==> src/rtl/reg_wr_arbiter_if.sv <==
// Bus bundle between requesters (master side) and the shared-register write arbiter (slave side).
interface reg_wr_arbiter_if #(
  parameter int N = 4,
  parameter int W = 8
);
  logic [N-1:0]   req;
  logic [N-1:0]   lock;
  logic [N*W-1:0] wdata;
  logic [N-1:0]   gnt;
  logic [W-1:0]   q;
  logic           q_vld;
  logic           busy;

  modport master (output req, lock, wdata, input gnt, q, q_vld, busy);
  modport slave  (input req, lock, wdata, output gnt, q, q_vld, busy);
endinterface

==> src/rtl/reg_wr_arbiter.sv <==
// Round-robin write arbiter for one shared register; IDLE/GRANT FSM with registered outputs.
// Define REG_WR_ARB_LOCK_EN to enable locked bursts of up to MAX_BURST grant cycles.
module reg_wr_arbiter #(
  parameter int N         = 4,
  parameter int W         = 8,
  parameter int MAX_BURST = 4
) (
  input logic              clk,
  input logic              res,
  reg_wr_arbiter_if.slave  bus
);

  localparam int PW = $clog2(N);
  localparam logic [PW-1:0] PTR_RST = PW'(N - 1);
  localparam logic [N-1:0]  ONE_HOT0 = N'(1'b1);

  typedef enum logic [0:0] {
    IDLE  = 1'b0,
    GRANT = 1'b1
  } state_t;

  state_t         state_q, state_d;
  logic [PW-1:0]  ptr_q, ptr_d;
  logic [N-1:0]   gnt_q, gnt_d;
  logic [W-1:0]   q_q, q_d;
  logic           q_vld_q, q_vld_d;
  logic           busy_q, busy_d;

  logic           win_vld;
  logic [PW-1:0]  win_idx;
  logic           stay;

  // Round-robin search starting one above ptr and wrapping; returns {found, index}.
  function automatic logic [PW:0] rr_pick(input logic [N-1:0] r, input logic [PW-1:0] p);
    logic          found;
    logic          take;
    logic [PW-1:0] idx;
    logic [PW:0]   cand;
    found = 1'b0;
    idx   = p;
    for (int off = 1; off <= N; off++) begin
      cand  = {1'b0, p} + (PW+1)'(off);
      cand  = (cand >= (PW+1)'(N)) ? cand - (PW+1)'(N) : cand;
      take  = !found && r[cand[PW-1:0]];
      idx   = take ? cand[PW-1:0] : idx;
      found = found | take;
    end
    return {found, idx};
  endfunction

  assign {win_vld, win_idx} = rr_pick(bus.req, ptr_q);

`ifdef REG_WR_ARB_LOCK_EN
  localparam logic [3:0] BURST_MAX = 4'(MAX_BURST);

  logic [3:0] burst_q, burst_d;

  // Burst length tracking: counter is held at zero in IDLE, so it starts clear on every grant entry.
  always_comb begin
    burst_d = burst_q;
    stay    = 1'b0;
    if (state_q == GRANT) begin
      stay    = bus.lock[ptr_q] & bus.req[ptr_q] & ((burst_q + 4'd1) < BURST_MAX);
      burst_d = stay ? (burst_q + 4'd1) : 4'd0;
    end else begin
      burst_d = 4'd0;
    end
  end

  // Burst counter register.
  always_ff @(posedge clk) begin
    if (res) begin
      burst_q <= 4'd0;
    end else begin
      burst_q <= burst_d;
    end
  end
`else
  logic lock_unused;
  assign lock_unused = ^{bus.lock, 4'(MAX_BURST)};
  assign stay        = 1'b0;
`endif

  // Next-state and output computation for the IDLE/GRANT machine.
  always_comb begin
    state_d = state_q;
    ptr_d   = ptr_q;
    gnt_d   = gnt_q;
    q_d     = q_q;
    q_vld_d = 1'b0;
    case (state_q)
      IDLE: begin
        if (win_vld) begin
          state_d = GRANT;
          ptr_d   = win_idx;
          gnt_d   = ONE_HOT0 << win_idx;
        end else begin
          state_d = IDLE;
          gnt_d   = {N{1'b0}};
        end
      end
      GRANT: begin
        // The granted requester's data lands in q on the edge that ends each grant cycle.
        q_d     = bus.wdata[int'(ptr_q)*W +: W];
        q_vld_d = 1'b1;
        if (stay) begin
          state_d = GRANT;
        end else begin
          state_d = IDLE;
          gnt_d   = {N{1'b0}};
        end
      end
      default: begin
        state_d = IDLE;
        gnt_d   = {N{1'b0}};
      end
    endcase
    busy_d = (state_d != IDLE);
  end

  // State and registered outputs; reset overrides everything, including a pending q write.
  always_ff @(posedge clk) begin
    if (res) begin
      state_q <= IDLE;
      ptr_q   <= PTR_RST;
      gnt_q   <= {N{1'b0}};
      q_q     <= {W{1'b0}};
      q_vld_q <= 1'b0;
      busy_q  <= 1'b0;
    end else begin
      state_q <= state_d;
      ptr_q   <= ptr_d;
      gnt_q   <= gnt_d;
      q_q     <= q_d;
      q_vld_q <= q_vld_d;
      busy_q  <= busy_d;
    end
  end

  assign bus.gnt   = gnt_q;
  assign bus.q     = q_q;
  assign bus.q_vld = q_vld_q;
  assign bus.busy  = busy_q;

endmodule

==> src/flat_wrapper.sv <==
// flat-port wrapper written by rule: the top's interface ports become plain ports
module reg_wr_arbiter_flat 
#(
  parameter int N         = 4,
  parameter int W         = 8,
  parameter int MAX_BURST = 4
)
  (clk, res, bus_req, bus_lock, bus_wdata, bus_gnt, bus_q, bus_q_vld, bus_busy);
  reg_wr_arbiter_if #(.N(N), .W(W)) bus_i ();
  input logic clk;
  input logic res;
  input wire logic [$bits(bus_i.req)-1:0] bus_req;
  input wire logic [$bits(bus_i.lock)-1:0] bus_lock;
  input wire logic [$bits(bus_i.wdata)-1:0] bus_wdata;
  output wire logic [$bits(bus_i.gnt)-1:0] bus_gnt;
  output wire logic [$bits(bus_i.q)-1:0] bus_q;
  output wire logic [$bits(bus_i.q_vld)-1:0] bus_q_vld;
  output wire logic [$bits(bus_i.busy)-1:0] bus_busy;
  assign bus_i.req = bus_req;
  assign bus_i.lock = bus_lock;
  assign bus_i.wdata = bus_wdata;
  assign bus_gnt = bus_i.gnt;
  assign bus_q = bus_i.q;
  assign bus_q_vld = bus_i.q_vld;
  assign bus_busy = bus_i.busy;
  reg_wr_arbiter #(.N(N), .W(W), .MAX_BURST(MAX_BURST)) u_core (.clk(clk), .res(res), .bus(bus_i));
endmodule
==> config.mk <==
export PLATFORM = ihp-sg13g2
export DESIGN_NAME = reg_wr_arbiter_flat
export DESIGN_NICKNAME = d
export VERILOG_FILES = /design/src/rtl/reg_wr_arbiter_if.sv /design/src/rtl/reg_wr_arbiter.sv /design/src/flat_wrapper.sv
export SDC_FILE = /design/constraint.sdc
export NUM_CORES = 1
export LEC_CHECK = 0
export BUFFER_PORTS_ARGS = -buffer_cell sg13g2_buf_1
export CAP_MARGIN = 20
export CORE_AREA = 24 24 87 90
export CTS_BUF_LIST = sg13g2_buf_8
export CTS_CLUSTER_SIZE = 7
export DETAILED_ROUTE_END_ITERATION = 8
export DIE_AREA = 0 0 111 114
export PLACE_DENSITY = 0.73
export SLEW_MARGIN = 20
export SYNTH_ARGS = -nofsm -noshare
export SYNTH_HDL_FRONTEND = slang
export SYNTH_SLANG_ARGS = --single-unit
==> constraint.sdc <==
create_clock -name clk -period 2.63 [get_ports clk]
set_clock_uncertainty 0.15 [all_clocks]
set_input_delay 0 -clock clk [delete_from_list [all_inputs] [get_ports clk]]
set_output_delay 0 -clock clk [all_outputs]
set_load 0.01 [all_outputs]
## Word-level counts from Yosys, hierarchy flattened

Index checks and enable logic that the tools add are counted.

| cells by class | value |
|---|---|
| muxes and demuxes | 21 |
| shift-type cells | 2 |
| add/subtract/negate cells | 8 |
| bitwise operators | 4 |
| reductions and logical operators | 7 |
| $lt $le $gt $ge | 8 |

Operators with widths:

| cell | number |
|---|---|
| variable part select 32 x 6 -> 8 bit | 1 |
| two-way mux 2 bit | 8 |
| >= comparator 3 bit, second input constant | 4 |
| less-than comparator 2 x 3 -> 1 bit, second input constant | 4 |
| binary-select mux 1 bit (select 2 bit) | 4 |
| case mux 4 bit (2 select lines) | 1 |
| subtractor 2 x 1 -> 2 bit, second input constant | 4 |
| adder 2 x 2 -> 3 bit, second input constant | 2 |
| two-way mux 1 bit | 6 |
| two-way mux 4 bit | 1 |
| << shifter 1 x 2 -> 4 bit, first input constant | 1 |
| adder 2 x 1 -> 3 bit, second input constant | 1 |
| adder 2 x 3 -> 3 bit, second input constant | 1 |
| logical AND 1 bit | 3 |
| logical NOT 1 bit | 3 |
| bitwise OR 1 bit | 3 |
| case mux 1 bit (2 select lines) | 1 |
| AND reduction 2 bit | 1 |
| inverter 1 bit | 1 |

| storage, ports and cells | value |
|---|---|
| output and inout port bits | 14 |
| input bits | 42 |
| logic and storage cells | 55 |
| flip-flop bits (word level) | 16 |

## Longest topological paths before layout

Gate-level depths: netlist of the first run.

| depth | value |
|---|---|
| depth in word-level cells | 17 |
| depth in mapped cells | 5 |
| gate-level depth less buffers | 4 |

## Worst setup path before layout of the first run

Ideal clock, no wire load.

| timing | value |
|---|---|
| path type | flip-flop to flip-flop |
| start point | register u_core.ptr_q[0] |
| end point | register u_core.gnt_q[0] (netlist: u_core.bus.gnt[0]) |
| library setup time | 0.119 ns |
| data arrival time | 0.730 ns |
| cell stages (with the launch flop) | 5 |
| slack | 1.630 ns |
| path buffers | 1 |
| cells stage by stage | dfrbpq_1 buf_4 a21oi_1 a221oi_1 and3_1 |

| between the ends | value |
|---|---|
| word-level cells in the longest chain between the ends | 17 |
| elaborated cells on any way between the ends | 40 |
| those cells by class | 8 x add/sub; 4 x order compare; 1 x shift; 18 x mux; 3 x bitwise; 6 x reduce/logical |

Ends and longest elaborated chain:

| item | RTL line | text |
|---|---|---|
| from (decl) | reg_wr_arbiter.sv:23 | `logic [PW-1:0] ptr_q, ptr_d;` |
| from (signal assigned) | reg_wr_arbiter.sv:132 | `ptr_q <= ptr_d;` |
| adder 2 x 1 -> 3 bit | reg_wr_arbiter.sv:42 | `cand = {1'b0, p} + (PW+1)'(off);` |
| >= comparator 3 bit / subtractor 2 x 1 -> 2 bit (equally long branches) | reg_wr_arbiter.sv:43 | `cand = (cand >= (PW+1)'(N)) ? cand - (PW+1)'(N) : cand;` |
| two-way mux 2 bit | reg_wr_arbiter.sv:43 |  |
| binary-select mux 1 bit (select 2 bit) | reg_wr_arbiter.sv:44 | `take = !found && r[cand[PW-1:0]];` |
| two-way mux 1 bit (implied by the code) | reg_wr_arbiter.sv:44 |  |
| logical NOT 1 bit | reg_wr_arbiter.sv:44 |  |
| logical AND 1 bit | reg_wr_arbiter.sv:44 |  |
| bitwise OR 1 bit | reg_wr_arbiter.sv:46 | `found = found \| take;` |
| logical NOT 1 bit | reg_wr_arbiter.sv:44 |  |
| logical AND 1 bit | reg_wr_arbiter.sv:44 |  |
| bitwise OR 1 bit | reg_wr_arbiter.sv:46 |  |
| logical NOT 1 bit | reg_wr_arbiter.sv:44 |  |
| logical AND 1 bit | reg_wr_arbiter.sv:44 |  |
| two-way mux 2 bit | reg_wr_arbiter.sv:45 | `idx = take ? cand[PW-1:0] : idx;` |
| << shifter 1 x 2 -> 4 bit | reg_wr_arbiter.sv:96 | `gnt_d = ONE_HOT0 << win_idx;` |
| two-way mux 4 bit * | reg_wr_arbiter.sv:93 | `if (win_vld) begin` |
| case mux 4 bit (2 select lines) * | reg_wr_arbiter.sv:91 | `case (state_q)` |
| to (signal assigned) | reg_wr_arbiter.sv:126 | `gnt_q <= {N{1'b0}};` |
| to (signal assigned) | reg_wr_arbiter.sv:133 | `gnt_q <= gnt_d;` |
| to (decl) | reg_wr_arbiter.sv:24 | `logic [N-1:0] gnt_q, gnt_d;` |

Mark *: on every way between the ends. The rest lies on a longest branch, timed or not. The select of a mux whose other input is x is not followed.
A chain may end at the register's enable or synchronous reset.

## Worst setup path in the final report of the first run

| timing | value |
|---|---|
| start point | register u_core.ptr_q[0] |
| end point | register u_core.q_q[0] (netlist: u_core.bus.q[0]) |

| between the ends | value |
|---|---|
| word-level cells in the longest chain between the ends | 1 |

Ends and longest elaborated chain:

| item | RTL line | text |
|---|---|---|
| variable part select 32 x 6 -> 8 bit | reg_wr_arbiter.sv:104 | `q_d = bus.wdata[int'(ptr_q)*W +: W];` |
| to (signal assigned) | reg_wr_arbiter.sv:127 | `q_q <= {W{1'b0}};` |
| to (signal assigned) | reg_wr_arbiter.sv:134 | `q_q <= q_d;` |
| to (decl) | reg_wr_arbiter.sv:25 | `logic [W-1:0] q_q, q_d;` |

Every way passes these cells.

==> results of run 1 <==
[sequential cells by signal, indices dropped and copies added, names as in the netlist]
signal and count:
u_core.bus.q 8, u_core.bus.q_vld 1, u_core.ptr_q 2, u_core.bus.gnt 4, u_core.state_q 1
[per-layer routing]
| layer | vias up | GRT usage, % |
|---|---|---|
| Metal1 | 450 | - |
| Metal2 | 303 | 13.42 |
| Metal3 | 8 | 5.399 |
| Metal4 | 0 | 0 |
| Metal5 | - | 0 |
[power groups by stage]
stage               Clock (uW)  Sequential [uW]  Combinational (uW)
floorplan                    0              366                84.4
global placement             0              367                 112
detailed placement           0              367                 115
CTS                        209              365                 117
global route               218              367                 127
finish                     202              365                 115
[logic make-up (layout without fill, tap and decap cells)]
group | Yosys count | in the layout | synth area share [%]
other | 1 | 16 | 0.4406
DFF | 16 | 16 | 47.58
muxes | 8 | 8 | 18.50
and+or+nand+nor | 35 | 35 | 19.38
buffers and inverters | 7 | 64 | 4.406
AOI/OAI and AO/OA | 16 | 16 | 9.685
[worst min-delay path: stages]
cell,delay (ns)
buf_1,0.05
mux4_1,0.17
a21oi_1,0.08
nor2_1,0.03
[through the flow]
step	hold WS, ns	std cells	utilization [%]
4_1_cts	0.06746	155	58.83
5_1_grt	0.08554	155	58.83
3_3_place_gp	0.08598	149	55.30
6_report	0.07597	155	58.83
2_1_floorplan	-0.08927	98	-
3_5_place_dp	0.08730	149	55.30
[cells in the final DEF, fill, tap and decap left out]
cell / instances
buf_1: 56
dfrbpq_1: 16
tiehi: 16
nor2_1: 12
nor2b_1: 12
a21oi_1: 10
mux4_1: 8
buf_8: 5
a22oi_1: 3
nor4_1: 3
nand2b_1: 2
and3_1: 2
o21ai_1: 1
inv_2: 1
nand2_2: 1
nand2b_2: 1
a21o_1: 1
inv_1: 1
a221oi_1: 1
or2_2: 1
nor2_2: 1
dlygate4sd3_1: 1
[repair_timing]
action | CTS | global route
setup endpoints to repair | 0 | 0
endpoints found under the hold margin | 5 | 0
hold buffers | 1 | 0
gates resized for setup | 0 | 0
[final cells by class]
class | count | share of cell area [%]
sequential | 16 | 35.04
multi-input combinational | 59 | 35.04
inverter | 2 | 0.5677
timing repair buffer | 57 | 18.90
tie | 16 | 5.191
clock buffer | 5 | 5.272
[how the worst max path moves through the flow]
| stage | startpoint | endpoint | depth (start not counted) |
|---|---|---|---|
| after floorplan | u_core.ptr_q[0] | u_core.bus.gnt[0] | 4 |
| after global placement | u_core.ptr_q[0] | u_core.bus.q[7] | 4 |
| after detailed placement | u_core.ptr_q[0] | u_core.bus.q[0] | 4 |
| after CTS | u_core.ptr_q[0] | u_core.bus.q[0] | 4 |
| after global routing | u_core.ptr_q[0] | u_core.bus.q[1] | 4 |
| final | u_core.ptr_q[0] | u_core.bus.q[0] | 4 |
==> impl_metrics.py, run 1 <==
metrics = {
    "power_and_ir_drop": {
        "ir_worst_vdd_v": 0.001233,
        "power_density_nw_per_um2": 305.0,
        "fin_total_pwr_uw": 682.4,
        "p_int_uw": 559.2,
        "power.share.clock_pct": 29.7,
        "switchingPower_uw": 123.1,
        "netSwitchingFraction_pct": 18.03,
        "static_leakage_uw": 0.1090,
        "power.combinational.fraction_pct": 16.9,
        "pwr-share-seq_pct": 53.4,
    },
    "synth": {
        "post_synth_instance_area_um2": 1647,
        "part_of_the_yosys_area_used_for_sequential_elements_pct": 47.58,
        "prevailing_post_synth_register_cell": "dfrbpq_1",
        "synthesis.instances": 83,
        "post_synthesis_cell_type_count": 22,
        "yosysWarnings": 1,
        "number_of_synthesized_register_bits": 16,
        "synth_top_cells_by_count": "dfrbpq_1 (16), nor2_1 (12), nor2b_1 (12), a21oi_1 (10), mux4_1 (8)",
        "synth_most_common_cell": "dfrbpq_1",
        "synth_top_cells_by_area": "dfrbpq_1 (48%), mux4_1 (19%), nor2b_1 (6.6%)",
        "synth.top_cell.area_share_pct": 47.58,
        "synth.avg_cell_area_um2": 19.85,
        "yosysTopAreaCell": "dfrbpq_1",
    },
    "run_status": {
        "status": "finished clean",
    },
    "final_layout": {
        "area.growth.synth_to_final_pct": 35.79,
        "drive_above_1_share_pct": 6.452,
        "fillerInstances": 212,
        "final-seq-area_um2": 783.8,
        "finalNetCount": 199,
        "num_antenna_cells": 0,
        "final_cell_area_um2": 2237,
        "multi_input_area_um2": 783.8,
    },
    "detailed_routing": {
        "drc": 0,
        "detailroute.via_count": 761,
        "drtAntennaViolNets": 0,
        "routed.top_layer": "Metal4",
        "route.layer.metal2.wl_mm": 2.515,
        "metal4_length_um": 73,
        "drt_iter0_markers": 27,
        "drt_via_density": 4.910,
        "firstDrtPassIters": 4,
        "detail_route.wirelength_mm": 3.872,
        "detail_route.wl_per_cell_um": 24.98,
        "routed-wl-metal3_mm": 1.283,
    },
    "setup_path": {
        "setup.worst_path.start_class": "flip-flop",
        "worstReg2RegEnd": "u_core.bus.q[0]",
        "cpPeakStageDelay_ns": 0.30,
        "cp.required_ns": 2.49,
        "crit_path_top_delay_cell": "dfrbpq_1",
        "cp.arrival_ns": 1.16,
        "number_of_cell_instances_on_the_worst_register_to_register_path": 4,
        "sequence_of_cells_on_the_critical_path": "buf_1 > mux4_1 > a21oi_1 > nor2_1",
        "maximum_net_fanout_on_the_critical_path": 8,
        "reg2reg_setup_slack_ns": 1.33,
        "cp-end-kind": "flip-flop",
        "regToRegStartpoint": "u_core.ptr_q[0]",
        "timing.setup.critical_path_class": "reg2reg",
        "worstPathBufferInverterCount": 1,
        "path_delay_family": "flip-flops",
    },
    "cts": {
        "cts_root_buffer": "buf_8",
        "tritoncts": "done",
        "cts-root-to-sink-buffers": 2,
        "clk_latency_ns": 0.13,
        "cts_num_sinks": 16,
        "cts_max_level": 2,
        "post-cts-setup-buffers": 0,
        "cts_inserted_buffers": 5,
        "clk_pin_slew_worst_paths_ns": 0.02,
    },
    "place": {
        "place.gp.congestion": 0.5188,
        "placed_cell_area_um2": 2103,
        "worst_slack_at_placement_ns": 1.326,
        "detailed_place_hpwl_mm": 3.348,
        "portBuffers": 51,
    },
    "floorplanning": {
        "tap_cells": 0,
        "start_util_pct": 43.32,
        "die-area_um2": 12650,
        "chipHeight_um": 114,
        "num_rows": 16,
        "ios": 56,
        "die-width_um": 111,
        "coreArea_um2": 3803,
    },
    "global_routing": {
        "largest_net_degree_at_the_start_of_global_routing": 9,
        "grt_antenna_before_repair": 0,
        "gr-total-overflow": 0,
        "grt_pass1_wl_mm": 5.644,
        "vias_in_the_first_global_route": 786,
        "grt_use_total_pct": 4.421,
    },
    "sta": {
        "setup_total_negative_slack_ns": 0,
        "timing.final.hold_violations": 0,
        "rsz_0062_raised_after_global_routing": "false",
        "timing.final.crit_share_pct": 49.37,
        "period_needed_ns": 1.298,
        "slew_violations": 0,
        "timing.final.ws_setup_ns": 1.332,
        "worst_slew_margin_rel_pct": 87.14,
        "fanout_violations": 0,
        "timing_worst_slew_pin_value_ns": 0.3224,
        "setup_violations": 0,
        "maxClockFrequency_mhz": 770.2,
    },
    "hold_path": {
        "min_path_type": "in2reg",
        "hold-path-endpoint": "u_core.bus.q[6]",
        "min-delay-start": "bus_wdata[6]",
        "worst_hold_path.num_cells": 4,
    },
    "run": {
        "drv_cap": 0,
    },
}
(Power assumes the default switching activity.)
==> run 2, diff against run 1 <==
- ABC_AREA: not set -> 1
- CORE_AREA: 24 24 87 90 -> not set
- CORE_MARGIN: not set -> 24
- CORE_UTILIZATION: not set -> 51
- DIE_AREA: 0 0 111 114 -> not set
- PLACE_DENSITY: 0.73 -> 0.82
- clock period: 2.63 -> 1.25 ns (I/O delays scaled with it)
==> impl_metrics.py, run 2 <==
metrics = {
    "sta": {
        "fanout_violations": 0,
        "maxClockFrequency_mhz": 731.8,
        "period_needed_ns": 1.366,
        "worst_slew_margin_rel_pct": 90.92,
        "hold_slack_ns": 0.02862,
        "slew_violations": 0,
        "setup_total_negative_slack_ns": -0.6144,
        "timing.final.hold_violations": 0,
        "timing.final.crit_share_pct": 109.3,
        "timing.final.ws_setup_ns": -0.1164,
        "setup_violations": 6,
        "timing_worst_slew_pin_value_ns": 0.2277,
        "rsz_0062_raised_after_global_routing": "true",
    },
    "synth": {
        "post_synth_instance_area_um2": 2107,
        "synth.avg_cell_area_um2": 14.43,
        "synthesis.instances": 146,
        "prevailing_post_synth_register_cell": "dfrbpq_1",
        "yosysTopAreaCell": "dfrbpq_1",
        "number_of_synthesized_register_bits": 16,
        "synth_top_cells_by_area": "dfrbpq_1 (37%), a21oi_1 (7.3%), mux2_1 (6.9%)",
        "synth_top_cells_by_count": "a21oi_1 (17), dfrbpq_1 (16), nor2_1 (15), inv_1 (14), nand2_1 (14)",
        "post_synth_and_or_nand_nor_area_fraction_pct": 23.69,
        "synth.top_cell.area_share_pct": 37.21,
        "yosys.area_share.xor_xnor_pct": 2.067,
        "synth_compound_area_share_pct": 16.01,
        "synth_most_common_cell": "a21oi_1",
        "yosysWarnings": 1,
        "synth_comb_area_leader": "simple AND/OR/NAND/NOR gates",
        "synth.area.mux_share_pct": 6.892,
        "post_synthesis_cell_type_count": 25,
        "part_of_the_yosys_area_used_for_sequential_elements_pct": 37.21,
    },
    "place": {
        "placed_cell_area_um2": 2602,
        "worst_slack_at_placement_ns": -0.07380,
        "detailed_place_hpwl_mm": 4.392,
        "portBuffers": 51,
        "place.gp.congestion": 0.5991,
    },
    "floorplanning": {
        "coreArea_um2": 3861,
        "start_util_pct": 54.56,
        "die-area_um2": 12600,
        "ios": 56,
        "chipHeight_um": 112.3,
        "num_rows": 16,
        "die-width_um": 112.3,
        "tap_cells": 0,
    },
    "setup_path": {
        "reg2reg_setup_slack_ns": -0.12,
        "worstPathBufferInverterCount": 2,
        "worst_path_most_repeated_cell": "nand2_2",
        "worstReg2RegEnd": "u_core.ptr_q[0]",
        "cp.required_ns": 1.11,
        "setup.worst_path.start_class": "flip-flop",
        "number_of_cell_instances_on_the_worst_register_to_register_path": 10,
        "regToRegStartpoint": "u_core.ptr_q[0]",
        "cpPeakStageDelay_ns": 0.22,
        "cp-end-kind": "flip-flop",
        "cp.arrival_ns": 1.23,
        "crit_path_top_delay_cell": "xnor2_1",
        "maximum_net_fanout_on_the_critical_path": 8,
        "sequence_of_cells_on_the_critical_path": "buf_8 > buf_1 > nand2_2 > nand2_2 > nand2_2 > nand2_2 > a21oi_2 > xnor2_1 > nand2_1 > nand3_1",
        "timing.setup.critical_path_class": "reg2reg",
        "path_delay_family": "simple AND/OR/NAND/NOR gates",
    },
    "final_layout": {
        "final_cell_area_um2": 2843,
        "area.growth.synth_to_final_pct": 34.97,
        "final-seq-area_um2": 787.5,
        "num_antenna_cells": 0,
        "drive_above_1_share_pct": 15.23,
        "fillerInstances": 187,
        "finalNetCount": 287,
        "layout_common_cells": "buf_1 (79), a21oi_1 (17), tiehi (16)",
        "largest_register_ffs": 8,
        "multi_input_area_um2": 1051,
        "layout.cells.most_common": "buf_1",
    },
    "detailed_routing": {
        "drc": 0,
        "drt_iter0_markers": 133,
        "drtAntennaViolNets": 0,
        "detail_route.wirelength_mm": 5.386,
        "firstDrtPassIters": 4,
        "detail_route.wl_per_cell_um": 22.16,
        "drt_via_density": 5.321,
        "detailroute.via_count": 1293,
    },
    "power_and_ir_drop": {
        "switchingPower_uw": 934.3,
        "power_density_nw_per_um2": 939.6,
        "p_int_uw": 1737,
        "ir_worst_vdd_v": 0.01262,
        "power.share.clock_pct": 16.0,
        "pwr-share-seq_pct": 35.4,
        "power.combinational.fraction_pct": 48.6,
        "static_leakage_uw": 0.08013,
        "netSwitchingFraction_pct": 34.97,
    },
    "run_status": {
        "status": "finished with violations",
        "violations": "negative setup slack",
    },
    "global_routing": {
        "grt_use_total_pct": 5.960,
        "vias_in_the_first_global_route": 1280,
        "grt_antenna_before_repair": 0,
        "largest_net_degree_at_the_start_of_global_routing": 9,
        "grt_pass1_wl_mm": 8.164,
        "gr-total-overflow": 0,
    },
    "hold_path": {
        "min-delay-start": "bus_wdata[24]",
        "min_path_type": "in2reg",
        "hold-path-endpoint": "u_core.bus.q[0]",
        "worst_hold_path.num_cells": 4,
    },
    "cts": {
        "cts_num_sinks": 16,
        "clk_pin_slew_worst_paths_ns": 0.02,
        "cts_inserted_buffers": 5,
        "cts-root-to-sink-buffers": 2,
        "tritoncts": "done",
        "cts_max_level": 2,
        "cts_root_buffer": "buf_8",
        "clk_latency_ns": 0.13,
    },
    "run": {
        "drv_cap": 0,
    },
}
[run 2: layout make-up]
cell class	instances	area share, %
timing repair buffer	84	22.72
inverter	19	4.403
clock buffer	5	4.148
sequential	16	27.70
multi-input combinational	103	36.95
tie	16	4.084
[run 2: logic make-up after synthesis]
family / Yosys count
flip-flops: 16
AO/OA/AOI/OAI: 35
XOR/XNOR: 3
buffers and inverters: 26
multiplexers: 8
AND/OR/NAND/NOR: 57
other: 1
[run 2: layer usage]
metal	wire, um	track usage (%)	vias to the layer above
Metal5	0	0	-
Metal4	251	0.1526	0
Metal3	2381	9.385	48
Metal2	2754	14.99	570
Metal1	-	-	675
[run 2: repair_timing]
item	4_1_cts	5_1_grt
cloned	0	0
hold buffers	1	0
setup endpoints to repair	9	12
pin swaps	9	7
resized for setup	7	8
setup buffers	5	6
endpoints found under the hold margin	5	0
[run 2: stage by stage]
stage / power, uW / util, % / instances
floorplan: 1812 / - / 161
global placement: 1982 / 67.39 / 228
detailed placement: 2044 / 67.39 / 228
CTS: 2577 / 72.32 / 239
global route: 2831 / 73.64 / 243
finish: 2671 / 73.64 / 243
[run 2: power by group through the flow]
stage / Combinational, uW / Sequential [uW] / Clock, uW
floorplan: 851 / 961 / 0
global placement: 1040 / 944 / 0
detailed placement: 1100 / 947 / 0
CTS: 1200 / 945 / 431
global route: 1430 / 958 / 448
finish: 1300 / 946 / 428
[run 2: worst max-delay path by stage]
stage,startpoint,end,depth (start not counted),slack (ns)
after detailed placement,u_core.ptr_q[0],u_core.ptr_q[1],10,-0.07
after CTS,u_core.ptr_q[0],u_core.bus.gnt[2],10,-0.05
after global routing,u_core.ptr_q[0],u_core.ptr_q[1],13,-0.21
final,u_core.ptr_q[0],u_core.ptr_q[0],10,-0.12
after global placement,u_core.ptr_q[0],u_core.bus.gnt[1],9,0.02
after floorplan,u_core.ptr_q[0],u_core.bus.gnt[1],11,0.05
[run 2: worst reg2reg max path, stage by stage, from the launching register on]
cell,delay (ns)
dfrbpq_2,0.18
buf_8,0.09
buf_1,0.09
nand2_2,0.04
nand2_2,0.06
nand2_2,0.07
nand2_2,0.06
a21oi_2,0.10
xnor2_1,0.23
nand2_1,0.12
nand3_1,0.06
==> run 3, diff against run 2 <==
- CELL_PAD_IN_SITES_DETAIL_PLACEMENT: not set -> 0
- CELL_PAD_IN_SITES_GLOBAL_PLACEMENT: not set -> 1
- CORE_ASPECT_RATIO: not set -> 0.9
- CORE_UTILIZATION: 51 -> 37
- PLACE_DENSITY: 0.82 -> 0.8
==> impl_metrics.py, run 3 (synthesis results as in run 2) <==
metrics = {
    "run_status": {
        "status": "finished with violations",
        "violations": "negative setup slack",
    },
    "final_layout": {
        "final-seq-area_um2": 787.5,
        "layout.cells.non_filler": 239,
        "largest_register_ffs": 8,
        "layout_common_cells": "buf_1 (73), a21oi_1 (17), tiehi (16)",
        "fillerInstances": 327,
        "drive_above_1_share_pct": 18.83,
        "finalNetCount": 283,
        "multi_input_area_um2": 1076,
        "layout.cells.most_common": "buf_1",
        "area.growth.synth_to_final_pct": 35.49,
        "post-route-util_pct": 52.96,
        "num_antenna_cells": 0,
    },
    "global_routing": {
        "grt_antenna_before_repair": 0,
        "vias_in_the_first_global_route": 1248,
        "grt_pass1_wl_mm": 7.336,
        "grt_use_total_pct": 4.456,
        "gr-total-overflow": 0,
        "largest_net_degree_at_the_start_of_global_routing": 9,
    },
    "detailed_routing": {
        "metal4_length_um": 135,
        "detail_route.wl_per_cell_um": 19.80,
        "drt_via_density": 4.766,
        "detail_route.wirelength_mm": 4.732,
        "drc": 0,
        "routed-wl-metal3_mm": 2.174,
        "detailroute.via_count": 1139,
        "firstDrtPassIters": 4,
        "drtAntennaViolNets": 0,
        "drt_iter0_markers": 66,
        "route.layer.metal2.wl_mm": 2.422,
    },
    "sta": {
        "period_needed_ns": 1.259,
        "timing_worst_slew_pin_value_ns": 0.1663,
        "timing.final.hold_violations": 0,
        "maxClockFrequency_mhz": 794.2,
        "timing.final.ws_setup_ns": -0.009091,
        "timing.final.crit_share_pct": 100.7,
        "hold_slack_ns": 0.01994,
        "worst_slew_margin_rel_pct": 93.37,
        "rsz_0062_raised_after_global_routing": "true",
        "setup_violations": 2,
        "fanout_violations": 0,
        "slew_violations": 0,
    },
    "cts": {
        "cts_inserted_buffers": 5,
        "cts_num_sinks": 16,
        "cts-root-to-sink-buffers": 2,
        "tritoncts": "done",
        "cts_root_buffer": "buf_8",
        "clk_latency_ns": 0.13,
        "clk_pin_slew_worst_paths_ns": 0.02,
        "cts_max_level": 2,
    },
    "power_and_ir_drop": {
        "ir_worst_vdd_v": 0.005155,
        "static_leakage_uw": 0.1709,
        "power_density_nw_per_um2": 905.8,
        "fin_total_pwr_uw": 2585,
    },
    "place": {
        "dpl.cell_count": 225,
        "worst_slack_at_placement_ns": -0.03635,
        "portBuffers": 51,
        "detailed_place_hpwl_mm": 4.037,
        "place.gp.congestion": 0.5689,
    },
    "hold_path": {
        "worst_hold_path.num_cells": 4,
        "min_path_type": "in2reg",
    },
    "setup_path": {
        "number_of_cell_instances_on_the_worst_register_to_register_path": 12,
        "cp.required_ns": 1.11,
        "setup.worst_path.start_class": "flip-flop",
        "timing.setup.critical_path_class": "reg2reg",
        "cp.arrival_ns": 1.12,
        "maximum_net_fanout_on_the_critical_path": 8,
        "cp-end-kind": "flip-flop",
    },
    "floorplanning": {
        "tap_cells": 0,
        "die-area_um2": 15250,
        "coreArea_um2": 5389,
        "chipHeight_um": 119.6,
        "num_rows": 18,
        "ios": 56,
        "die-width_um": 127.5,
        "start_util_pct": 39.09,
    },
    "run": {
        "drv_cap": 0,
    },
}
==> run 3: cell types whose count changed in the layout (fill, tap and decap cells not counted), sizes merged <==
cell / change
buf: -4
==> run 3: worst paths after layout <==
kind	start	end	slack (ns)
worst max-delay path	u_core.ptr_q[0]	u_core.bus.gnt[0]	-0.009
worst min-delay path	bus_wdata[29]	u_core.bus.q[5]	0.02
worst max register to register	u_core.ptr_q[0]	u_core.bus.gnt[0]	-0.009
worst min register to register	u_core.bus.q[4]	u_core.bus.q[4]	0.17
==> run 3: layer usage <==
layer   vias up  share of wire, %  global-route usage, %
Metal5        -                 0                      0
Metal3       15                46                  7.711
Metal2      465                51                  10.06
Metal4        0               2.9                 0.3087
Metal1      659                 -                      -
==> run 3: layout make-up <==
cell class                      count  share of cell area [%]
Sequential cell                    16                   27.59
Tie cell                           16                   4.069
Clock buffer                        5                   4.132
Inverter                           19                   4.450
Timing Repair Buffer               80                   22.06
Multi-Input combinational cell    103                   37.70
==> run 3: power breakdown <==
part	switching, uW	internal [uW]	total (uW)
Clock	127	293	420
Sequential	53.2	893	946
Combinational	667	551	1220
Total	847	1740	2590
==> run 3: per-stage QoR <==
stage / cell area, um^2 / setup TNS (ns)
after floorplan: 2215 / 0
after global placement: 2580 / -0.003880
after detailed placement: 2580 / -0.1663
after CTS: 2783 / 0
after global routing: 2854 / -0.5378
final: 2854 / -0.01394
==> run 3: critical path, stage by stage, from the launching register on <==
cell and delay, ns:
dfrbpq_2 0.19, buf_8 0.09, inv_8 0.03, nor2_2 0.04
nor3_2 0.11, buf_2 0.11, inv_2 0.03, nand2_2 0.03
nand2_2 0.05, nand3_1 0.04, nand3_1 0.09, buf_2 0.10
nor3_2 0.08
==> run 3: what timing repair did <==
item                                   4_1_cts  5_1_grt
setup buffers                                3        5
setup endpoints to repair                    6        9
gates cloned                                 0        0
resized for setup                           11       11
pin swaps                                    1        7
endpoints found under the hold margin        5        0
hold buffers                                 1        0
